File: src/rtl/seg7_anode_reader.sv
// seg7_anode_reader: samples a multiplexed common-anode 7-segment bus.
// A digit's pattern is captured once it has been stable for STABLE_CYC samples.
// Each pattern is decoded back to a hex nibble. A complete multi-digit value is
// presented once every digit has been captured.
module seg7_anode_reader #(
  parameter int DIGITS     = 4,
  parameter int STABLE_CYC = 8,
  parameter int TIMEOUT    = 65535
) (
  input  logic                  clk,
  input  logic                  rst_n,
  input  logic [6:0]            seg_n,
  input  logic [DIGITS-1:0]     an_n,
  output logic [4*DIGITS-1:0]   value,
  output logic                  frame_valid,
  output logic [DIGITS-1:0]     invalid_mask,
  output logic                  ghost_err,
  output logic                  stalled
);

  localparam int CW = $clog2(STABLE_CYC + 1);
  localparam int TW = $clog2(TIMEOUT + 1);

  typedef enum logic [1:0] {WAIT, SETTLE, HELD} state_t;

  // Active-low gfedcba pattern to {invalid, nibble}; unknown patterns read as 0.
  function automatic logic [4:0] decode(input logic [6:0] s);
    case (s)
      7'h40: decode = 5'h00;
      7'h79: decode = 5'h01;
      7'h24: decode = 5'h02;
      7'h30: decode = 5'h03;
      7'h19: decode = 5'h04;
      7'h12: decode = 5'h05;
      7'h02: decode = 5'h06;
      7'h78: decode = 5'h07;
      7'h00: decode = 5'h08;
      7'h10: decode = 5'h09;
      7'h08: decode = 5'h0A;
      7'h03: decode = 5'h0B;
      7'h46: decode = 5'h0C;
      7'h21: decode = 5'h0D;
      7'h06: decode = 5'h0E;
      7'h0E: decode = 5'h0F;
      default: decode = 5'h10;
    endcase
  endfunction

  logic [6:0]          seg_s1, seg_s2, seg_prev;
  logic [DIGITS-1:0]   an_s1, an_s2, an_prev;
  logic [DIGITS-1:0]   an_low;
  logic                one_low, multi_low, same;
  state_t              state;
  logic [CW-1:0]       stab_cnt;
  logic                capture_now;
  logic [4:0]          dec;
  logic [DIGITS-1:0]   cap_hit;
  logic [DIGITS-1:0]   capture_mask, mask_next;
  logic [4*DIGITS-1:0] stage_val, stage_val_next;
  logic [DIGITS-1:0]   stage_inv, stage_inv_next;
  logic                frame_done;
  logic [TW-1:0]       tcnt;

  // Two-flop synchronizer plus a copy of the previous synchronized sample.
  always_ff @(posedge clk or negedge rst_n) begin
    if (!rst_n) begin
      seg_s1   <= '1;
      seg_s2   <= '1;
      seg_prev <= '1;
      an_s1    <= '1;
      an_s2    <= '1;
      an_prev  <= '1;
    end else begin
      seg_s1   <= seg_n;
      seg_s2   <= seg_s1;
      seg_prev <= seg_s2;
      an_s1    <= an_n;
      an_s2    <= an_s1;
      an_prev  <= an_s2;
    end
  end

  assign an_low    = ~an_s2;
  assign multi_low = (an_low & (an_low - 1'b1)) != '0;
  assign one_low   = (an_low != '0) && !multi_low;
  assign same      = {an_s2, seg_s2} == {an_prev, seg_prev};
  assign dec       = decode(seg_s2);

  // The dwell is accepted on the sample that brings the stability count to STABLE_CYC.
  assign capture_now = (state == SETTLE) && same && one_low &&
                       (stab_cnt == CW'(STABLE_CYC - 1));
  assign cap_hit     = capture_now ? an_low : '0;
  assign mask_next   = capture_mask | cap_hit;
  assign frame_done  = capture_now && (&mask_next);

  // Staging including this cycle's capture, so the final digit lands in value.
  generate
    for (genvar gi = 0; gi < DIGITS; gi++) begin : g_stage
      assign stage_val_next[4*gi +: 4] = cap_hit[gi] ? dec[3:0] : stage_val[4*gi +: 4];
      assign stage_inv_next[gi]        = cap_hit[gi] ? dec[4]   : stage_inv[gi];
    end
  endgenerate

  // Dwell tracker: wait for a single anode, count stable samples, hold after capture.
  always_ff @(posedge clk or negedge rst_n) begin
    if (!rst_n) begin
      state     <= WAIT;
      stab_cnt  <= '0;
      ghost_err <= 1'b0;
    end else begin
      if (multi_low) ghost_err <= 1'b1;
      case (state)
        WAIT: begin
          if (one_low) begin
            state    <= SETTLE;
            stab_cnt <= CW'(1);
          end else begin
            stab_cnt <= '0;
          end
        end
        default: begin
          if (!same) begin
            state    <= one_low ? SETTLE : WAIT;
            stab_cnt <= one_low ? CW'(1) : '0;
          end else if (state == SETTLE) begin
            stab_cnt <= stab_cnt + 1'b1;
            if (capture_now) state <= HELD;
          end
        end
      endcase
    end
  end

  // Staging slots, capture mask and frame presentation.
  always_ff @(posedge clk or negedge rst_n) begin
    if (!rst_n) begin
      stage_val    <= '0;
      stage_inv    <= '0;
      capture_mask <= '0;
      value        <= '0;
      invalid_mask <= '0;
      frame_valid  <= 1'b0;
    end else begin
      stage_val   <= stage_val_next;
      stage_inv   <= stage_inv_next;
      frame_valid <= frame_done;
      if (frame_done) begin
        value        <= stage_val_next;
        invalid_mask <= stage_inv_next;
        capture_mask <= '0;
      end else begin
        capture_mask <= mask_next;
      end
    end
  end

  // Saturating frame timeout; a completed frame always wins over the stall.
  always_ff @(posedge clk or negedge rst_n) begin
    if (!rst_n) begin
      tcnt    <= '0;
      stalled <= 1'b0;
    end else if (frame_done) begin
      tcnt    <= '0;
      stalled <= 1'b0;
    end else if (tcnt != TW'(TIMEOUT)) begin
      tcnt <= tcnt + 1'b1;
      if (tcnt == TW'(TIMEOUT - 1)) stalled <= 1'b1;
    end
  end

endmodule

File: config.mk
export PLATFORM = ihp-sg13g2
export DESIGN_NAME = seg7_anode_reader
export DESIGN_NICKNAME = d
export VERILOG_FILES = /design/src/rtl/seg7_anode_reader.sv
export SDC_FILE = /design/constraint.sdc
export NUM_CORES = 1
export LEC_CHECK = 0
export BUFFER_PORTS_ARGS = -buffer_cell sg13g2_buf_2
export CORE_ASPECT_RATIO = 2
export CORE_MARGIN = 25
export CORE_UTILIZATION = 40
export CTS_BUF_LIST = sg13g2_buf_2
export DETAILED_ROUTE_END_ITERATION = 6
export SLEW_MARGIN = 20
export SYNTH_ARGS = -nofsm -noshare
export SYNTH_HDL_FRONTEND = slang
export SYNTH_SLANG_ARGS = --single-unit
File: constraint.sdc
create_clock -name clk -period 2.38 [get_ports clk]
set_input_delay 0.238 -clock clk [delete_from_list [all_inputs] [get_ports clk]]
set_output_delay 0.238 -clock clk [all_outputs]
set_load 0.01 [all_outputs]
==> results of run 1 <==
==> worst max-delay path by stage <==
stage,startpoint,to,cells past startpoint
after global placement,an_s2[1],value[11],8
final,an_s2[1],value[12],7
after global routing,an_s2[1],value[15],7
after CTS,an_s2[1],value[3],7
after detailed placement,an_s2[1],value[13],7
after floorplan,an_s2[2],tcnt[13],8
==> flip-flops by register name, summed over array words and instances, names as in the netlist, 7 cells and up <==
register and count:
seg_prev 7, seg_s1 7, seg_s2 7, stage_val 16, tcnt 16, value 16
==> critical path: stages (launching register included) <==
cell	delay (ns)
dfrbpq_1	0.19
buf_1	0.17
xnor2_1	0.15
nand4_1	0.17
nor3_2	0.23
nand3_1	0.43
mux2_1	0.23
o21ai_1	0.10
==> per-layer routing <==
metal / up-vias / track usage / part of all wire
Metal1: 1618 / - / -
Metal2: 1343 / 0.132 / 0.58
Metal3: 73 / 0.0648 / 0.39
Metal4: 2 / 0.000485 / 0.036
Metal5: - / 0 / 0.00024
==> per-stage QoR <==
step,worst slack [ns],power [uW],instance area (um^2),cells
6_report,0.572,2910,8840,512
3_3_place_gp,0.565,2440,8450,474
2_1_floorplan,1.03,2400,8080,420
3_5_place_dp,0.574,2440,8450,474
5_1_grt,0.387,2990,8840,512
4_1_cts,0.543,2930,8840,512
==> cell families after synthesis <==
| logic type | count (synthesis) | share of synthesized area |
|---|---|---|
| xor gates and xnor gates | 24 | 0.0431 |
| AOI/OAI and AO/OA | 54 | 0.0691 |
| and+or+nand+nor | 135 | 0.150 |
| buffers and inverters | 83 | 0.0703 |
| muxes | 22 | 0.0494 |
| DFF | 102 | 0.618 |
==> cell type report <==
cell class                 instances  area (um^2)
clock inverter                    10         54.4
multi-input combinational        235         2510
sequential                       102         5000
timing repair buffer              83          766
fill                            1192        10800
inverter                          65          354
clock buffer                      17          154
==> layout by cell type, fill, tap and decap left out <==
cell type      synthesis  final
dfrbpq_1             102    102
inv_1                 65     75
buf_2                  1     52
buf_1                 12     37
nor2_1                27     27
nand2_1               27     27
o21ai_1               23     23
mux2_1                22     22
xnor2_1               16     16
nor3_1                16     16
nor2b_1               14     14
nand3_1               12     12
a21oi_1               12     12
dlygate4sd3_1          0     11
nand4_1                9      9
and2_1                 8      8
xor2_1                 8      8
a22oi_1                7      7
a21o_1                 5      5
a21oi_2                4      4
or2_1                  4      4
or3_1                  3      3
a221oi_1               3      3
nand3b_1               3      3
nor3_2                 2      2
or4_1                  2      2
nand2b_1               2      2
nor4_1                 2      2
and3_1                 2      2
nand2_2                1      1
and4_1                 1      1
==> what timing repair did <==
action | CTS | global route
hold buffers | 11 | 0
setup buffers | 0 | 0
endpoints found under the hold margin | 11 | 0
resized for setup | 0 | 0
==> power by group through the flow <==
stage	clock network, uW	logic [uW]	registers (uW)
CTS	521	99.3	2310
global route	576	110	2300
finish	501	98.2	2310
floorplan	0	46.0	2350
global placement	0	86.5	2350
detailed placement	0	88.0	2360
==> flow_summary.json, run 1 <==
{
  "status": "complete, but fails checks",
  "failed_checks": "max-fanout violations",
  "ctsRootBufferMaster": "buf_2",
  "yosys.cell_count.top_type": "dfrbpq_1",
  "synth_top_cell_by_area": "dfrbpq_1",
  "grt_remaining_overflow": 0,
  "slew_headroom": 0.799,
  "metal3_length_um": 4760,
  "syn-num-nets": 433,
  "die_w_um": 150,
  "arrival_ns": 2.03,
  "synth_area_leaders": "dfrbpq_1, mux2_1, inv_1",
  "io_buffers": 35,
  "worstReg2RegEnd": "value[12]",
  "period_needed_ns": 1.81,
  "clockPowerShare": 0.172,
  "reg2reg_from": "an_s2[1]",
  "wl_metal2_um": 7140,
  "r2r_cells": 7,
  "grt_pass1_wl_um": 19700,
  "yosys_warnings": 1,
  "grt_pass1_vias": 3055,
  "die_height_um": 251,
  "yosys-top-cells-count": "dfrbpq_1, inv_1, nand2_1, nor2_1, o21ai_1",
  "synth_cell_types": 31,
  "nets": 517,
  "seq_power_share": 0.794,
  "setup.worst_path.end_class": "flip-flop",
  "dp_hpwl_um": 9420,
  "ys.flop_type": "dfrbpq_1",
  "via_per_inst": 5.93,
  "cts.path.max_buffers": 2,
  "combPwrFrac": 0.034,
  "synth-seq-area-share": 0.618,
  "finalSetupViolations": 0,
  "io_pins": 36,
  "ys_seq_elements": 102,
  "tap_cells": 0,
  "antenna_left": 0,
  "clock-skew-final_ns": 0.0135,
  "cts-htree-levels": 4,
  "rows": 52,
  "drtPass1Iterations": 4,
  "place_congestion": 0.477,
  "route.metal4.wl_um": 446,
  "fin_crit_sh": 0.760,
  "die_area_mm2": 0.0378,
  "max_freq_mhz": 553,
  "final_max_slew_viol_count": 0,
  "min_path_type": "in2async",
  "p_int_uw": 2490,
  "switching_power_uw": 418,
  "synth_top_area_share": 0.618,
  "cap_violations": 0,
  "routedWlPerCell_um": 24.1,
  "antenna_found_initial": 0,
  "ir_worst_vdd_v": 0.00203,
  "diodes": 0,
  "critPathMaxFanout": 8,
  "cts_tree": "done",
  "path_clk_slew_ns": 0.08,
  "fin_util": 0.450,
  "via_count": 3036,
  "wirelength_um": 12400,
  "rrSetupSlack_ns": 0.57,
  "area_growth_pct": 9.41,
  "syn_avg_cell_area_um2": 19.2,
  "cts_made_buffers": 17,
  "drv_fanout": 1,
  "power_density_mw_per_mm2": 329,
  "grt_max_degree": 17,
  "worstSkewPairLatency_ns": 0.36,
  "synthCells": 420,
  "worst_pin_slew_ns": 0.504,
  "critPathLaunchType": "flip-flop",
  "fin_tns_setup_ns": 0,
  "track_usage": 0.0475,
  "syn_area_mm2": 0.00808,
  "cp.required_ns": 2.60,
  "clock-sinks": 102,
  "rsz0062_at_grt": "no",
  "initial_core_util": 0.412,
  "drc": 0,
  "hold_violations": 0,
  "swShare": 0.144,
  "holdWs_ns": 0.126,
  "setup.worst_path.class": "reg2reg",
  "drive_gt1_frac": 0.115,
  "power.leakage_uw": 0.707,
  "drtIter0Drc": 141,
  "coreArea_mm2": 0.0196
}
(Power assumes the default switching activity.)
==> inputs of run 2 (changes only) <==
Clock period 2.38 ns to 1.9 ns, I/O delays scaled along.
==> flow_summary.json, run 2 (synthesis gave the netlist of run 1 again) <==
{
  "status": "complete, but fails checks",
  "failed_checks": "max-fanout violations",
  "io_buffers": 35,
  "via_per_inst": 5.82,
  "cpMostUsedCell": "nor3_2",
  "rsz0062_at_grt": "no",
  "antenna_found_initial": 0,
  "top_regs": "stage_val: 16 flops, tcnt: 16 flops, value: 16 flops",
  "antenna_left": 0,
  "route.metal4.wl_um": 399,
  "drive_gt1_frac": 0.121,
  "final_max_slew_viol_count": 0,
  "dp_hpwl_um": 9570,
  "tap_cells": 0,
  "period_needed_ns": 1.65,
  "setup_slack_ns": 0.247,
  "via_count": 3019,
  "slowest_delay_ns": 0.39,
  "cap_violations": 0,
  "worst_pin_slew_ns": 0.450,
  "power_density_mw_per_mm2": 409,
  "rows": 52,
  "initial_core_util": 0.412,
  "grt_pass1_wl_um": 20300,
  "place_ws_ns": 0.251,
  "crit_start": "an_s2[2]",
  "arrival_ns": 1.88,
  "coreArea_mm2": 0.0196,
  "worstSkewPairLatency_ns": 0.35,
  "finalSetupViolations": 0,
  "critPathMaxFanout": 8,
  "area_growth_pct": 10.5,
  "rrSetupSlack_ns": 0.25,
  "min_path_type": "in2async",
  "cp.buffers_inverters": 1,
  "cts_tree": "done",
  "grt_max_degree": 17,
  "metal3_length_um": 4770,
  "cts_made_buffers": 17,
  "critPathLaunchType": "flip-flop",
  "slew_headroom": 0.821,
  "fin_crit_sh": 0.870,
  "path_delay_family": "simple AND/OR/NAND/NOR gates",
  "worstReg2RegEnd": "tcnt[13]",
  "nets": 524,
  "wirelength_um": 12400,
  "topRoutingLayerUsed": "Metal4",
  "setup.worst_path.class": "reg2reg",
  "die_area_mm2": 0.0378,
  "diodes": 0,
  "drc": 0,
  "clock-sinks": 102,
  "layout_common_cells": "dfrbpq_1, inv_1, buf_2, buf_1",
  "power.leakage_uw": 0.708,
  "drv_fanout": 1,
  "drtIter0Drc": 119,
  "layout_commonest_cell": "dfrbpq_1",
  "io_pins": 36,
  "clock-skew-final_ns": 0.0123,
  "ctsRootBufferMaster": "buf_2",
  "r2r_cells": 7,
  "fin_tns_setup_ns": 0,
  "cp.required_ns": 2.12,
  "crit_chain": "xnor2_1 -> nand4_1 -> nor3_2 -> nand2_2 -> nor3_2 -> buf_8 -> a221oi_1",
  "die_w_um": 150,
  "setup.worst_path.end_class": "flip-flop",
  "grt_pass1_vias": 3217,
  "ir_worst_vdd_v": 0.00285,
  "grt_remaining_overflow": 0,
  "wl_metal2_um": 7270,
  "cts-htree-levels": 4,
  "track_usage": 0.0483,
  "reg2reg_from": "an_s2[2]",
  "crit_path_top_delay_cell": "nor3_2",
  "routedWlPerCell_um": 24.0,
  "die_height_um": 251,
  "cts.path.max_buffers": 2,
  "path_clk_slew_ns": 0.08,
  "place_congestion": 0.472,
  "hold_violations": 0,
  "drtPass1Iterations": 4,
  "max_freq_mhz": 605
}
run 2: cell types whose count changed in the layout (fill, tap and decap cells not counted), sizes merged:
cell,change
buf,+7
run 2: repair_timing:
item | CTS | global route
setup buffers | 0 | 0
endpoints found under the hold margin | 11 | 0
gates resized for setup | 0 | 0
hold buffers | 11 | 0
run 2: per-stage QoR:
| step | util | total power, uW | hold slack (ns) | area, um^2 | instances |
|---|---|---|---|---|---|
| 5_1_grt | 0.455 | 3750 | 0.00474 | 8930 | 519 |
| 6_report | 0.455 | 3650 | 0.0681 | 8930 | 519 |
| 3_5_place_dp | 0.435 | 3060 | 0.184 | 8540 | 481 |
| 4_1_cts | 0.455 | 3680 | 0.0528 | 8930 | 519 |
| 2_1_floorplan | - | 3000 | 0.184 | 8080 | 420 |
| 3_3_place_gp | 0.435 | 3060 | 0.184 | 8540 | 481 |
run 2: worst max-delay path by stage:
| stage | depth (start not counted) | to | slack (ns) |
|---|---|---|---|
| after floorplan | 8 | tcnt[13] | 0.55 |
| after global placement | 7 | tcnt[6] | 0.30 |
| after detailed placement | 7 | tcnt[13] | 0.25 |
| after CTS | 7 | tcnt[13] | 0.22 |
| after global routing | 7 | capture_mask[3] | 0.08 |
| final | 7 | tcnt[13] | 0.25 |
run 2: cell type report:
type / instances / area, um^2
fill: 1170 / 10700
sequential: 102 / 5000
multi-input combinational: 235 / 2510
timing repair buffer: 90 / 853
inverter: 65 / 354
clock buffer: 17 / 154
clock inverter: 10 / 54.4
run 2: metal layers:
metal | up-vias | GRT usage
Metal3 | 68 | 0.0649
Metal5 | - | 0
Metal1 | 1628 | -
Metal2 | 1323 | 0.136
Metal4 | 0 | 0.000363
run 2: power by group:
| group | internal (uW) | switching [uW] |
|---|---|---|
| sequential | 2870 | 17.2 |
| combinational | 54.3 | 69.8 |
| clock | 191 | 443 |
| total | 3120 | 530 |
==> inputs of run 3 (changes only) <==
Settings changed: PLACE_DENSITY set to 0.66.
==> flow_summary.json, run 3 (synthesis gave the netlist of run 1 again) <==
{
  "status": "complete, but fails checks",
  "failed_checks": "max-fanout violations",
  "crit_path_top_delay_cell": "dfrbpq_1",
  "top_regs": "stage_val: 16 flops, tcnt: 16 flops, value: 16 flops",
  "via_count": 3034,
  "route.metal4.wl_um": 402,
  "final_max_slew_viol_count": 0,
  "min_path_type": "reg2reg",
  "drive_gt1_frac": 0.119,
  "rsz0062_at_grt": "no",
  "drtIter0Drc": 193,
  "postCtsSetupBuffers": 0,
  "drc": 0,
  "initial_core_util": 0.412,
  "layout_commonest_cell": "dfrbpq_1",
  "ctsRootBufferMaster": "buf_2",
  "fin_util": 0.453,
  "path_clk_slew_ns": 0.08,
  "slowest_delay_ns": 0.31,
  "wl_metal2_um": 7450,
  "worst_pin_slew_ns": 0.309,
  "rows": 52,
  "dp_hpwl_um": 9690,
  "drtPass1Iterations": 4,
  "area_growth_pct": 10.1,
  "final_cell_area_mm2": 0.00890,
  "place_congestion": 0.463,
  "fin_crit_sh": 0.864,
  "cpMostUsedCell": "nor3_2",
  "worstSkewPairLatency_ns": 0.36,
  "fin_tns_setup_ns": 0,
  "die_area_mm2": 0.0378,
  "clock-skew-final_ns": 0.0172,
  "coreArea_mm2": 0.0196,
  "die_w_um": 150,
  "power_density_mw_per_mm2": 410,
  "cts_tree": "done",
  "io_buffers": 35,
  "power.leakage_uw": 0.708,
  "path_delay_family": "simple AND/OR/NAND/NOR gates",
  "topRoutingLayerUsed": "Metal4",
  "setup.worst_path.end_class": "flip-flop",
  "place_area_mm2": 0.00851,
  "cts.path.max_buffers": 2,
  "wirelength_um": 12800,
  "finalSetupViolations": 0,
  "nets": 524,
  "setup.worst_path.class": "reg2reg",
  "period_needed_ns": 1.64,
  "grt_remaining_overflow": 0,
  "critPathLaunchType": "flip-flop",
  "layout_common_cells": "dfrbpq_1, inv_1, buf_2, buf_1",
  "cts-htree-levels": 4,
  "via_per_inst": 5.85,
  "ir_worst_vdd_v": 0.00485,
  "antenna_found_initial": 0,
  "drv_fanout": 1,
  "cp.buffers_inverters": 1,
  "grt_max_degree": 17,
  "grt_pass1_wl_um": 20400,
  "routedWlPerCell_um": 24.7,
  "clock-sinks": 102,
  "slew_headroom": 0.877,
  "fin_total_pwr_uw": 3650,
  "metal3_length_um": 4950,
  "holdWs_ns": 0.201,
  "tap_cells": 0,
  "diodes": 0,
  "io_pins": 36,
  "cap_violations": 0,
  "cp.required_ns": 2.13,
  "cts_made_buffers": 17,
  "track_usage": 0.0496,
  "critPathMaxFanout": 8,
  "antenna_left": 0,
  "crit_chain": "xnor2_1 -> nand3_1 -> nor3_2 -> nand2_2 -> nor3_2 -> buf_1 -> nor3_1",
  "grt_pass1_vias": 3152,
  "max_freq_mhz": 609,
  "die_height_um": 251,
  "arrival_ns": 1.87,
  "hold_violations": 0
}
[run 3: cell count changes in the layout (fill, tap and decap cells not counted)]
cell / change
buf_1: +1
buf_2: +1
buf_8: -2
[run 3: path summary, 6_finish.rpt]
kind,slack (ns),cells past startpoint,to,from
setup / recovery,0.26,7,tcnt[6],an_s2[3]
hold / removal,0.20,0,seg_s2[4],seg_s1[4]
setup reg to reg,0.26,7,tcnt[6],an_s2[3]
hold reg to reg,0.20,0,seg_s2[4],seg_s1[4]
max in group asynchronous,1.32,3,an_s2[1],rst_n
min in group asynchronous,0.21,2,tcnt[7],rst_n
[run 3: area by class of cell]
class / count / area, um^2
Multi-Input combinational cell: 235 / 2510
Timing Repair Buffer: 90 / 822
Fill cell: 1151 / 10700
Clock buffer: 17 / 154
Clock inverter: 10 / 54.4
Sequential cell: 102 / 5000
Inverter: 65 / 354
[run 3: timing repair]
action	CTS	global route
hold endpoints to repair	11	0
hold buffers	11	0
gates resized for setup	0	0
[run 3: per-layer routing]
layer | GRT usage | up-vias
Metal3 | 0.0660 | 59
Metal4 | 0.00182 | 0
Metal1 | - | 1639
Metal2 | 0.138 | 1336
Metal5 | 0 | -
[run 3: per-stage QoR]
step | cells | worst slack [ns]
2_1_floorplan | 420 | 0.551
3_3_place_gp | 481 | 0.338
3_5_place_dp | 481 | 0.294
4_1_cts | 519 | 0.253
5_1_grt | 519 | 0.140
6_report | 519 | 0.258
[run 3: report_power, final]
group	total (uW)	switching [uW]	internal, uW
registers	2890	17.2	2870
clock network	636	444	191
logic	128	73.1	54.5
total	3650	534	3120
[run 3: worst register-to-register path, stage delays in order (launching register included)]
cell,delay [ns]
dfrbpq_1,0.31
xnor2_1,0.14
nand3_1,0.13
nor3_2,0.28
nand2_2,0.11
nor3_2,0.25
buf_1,0.22
nor3_1,0.08
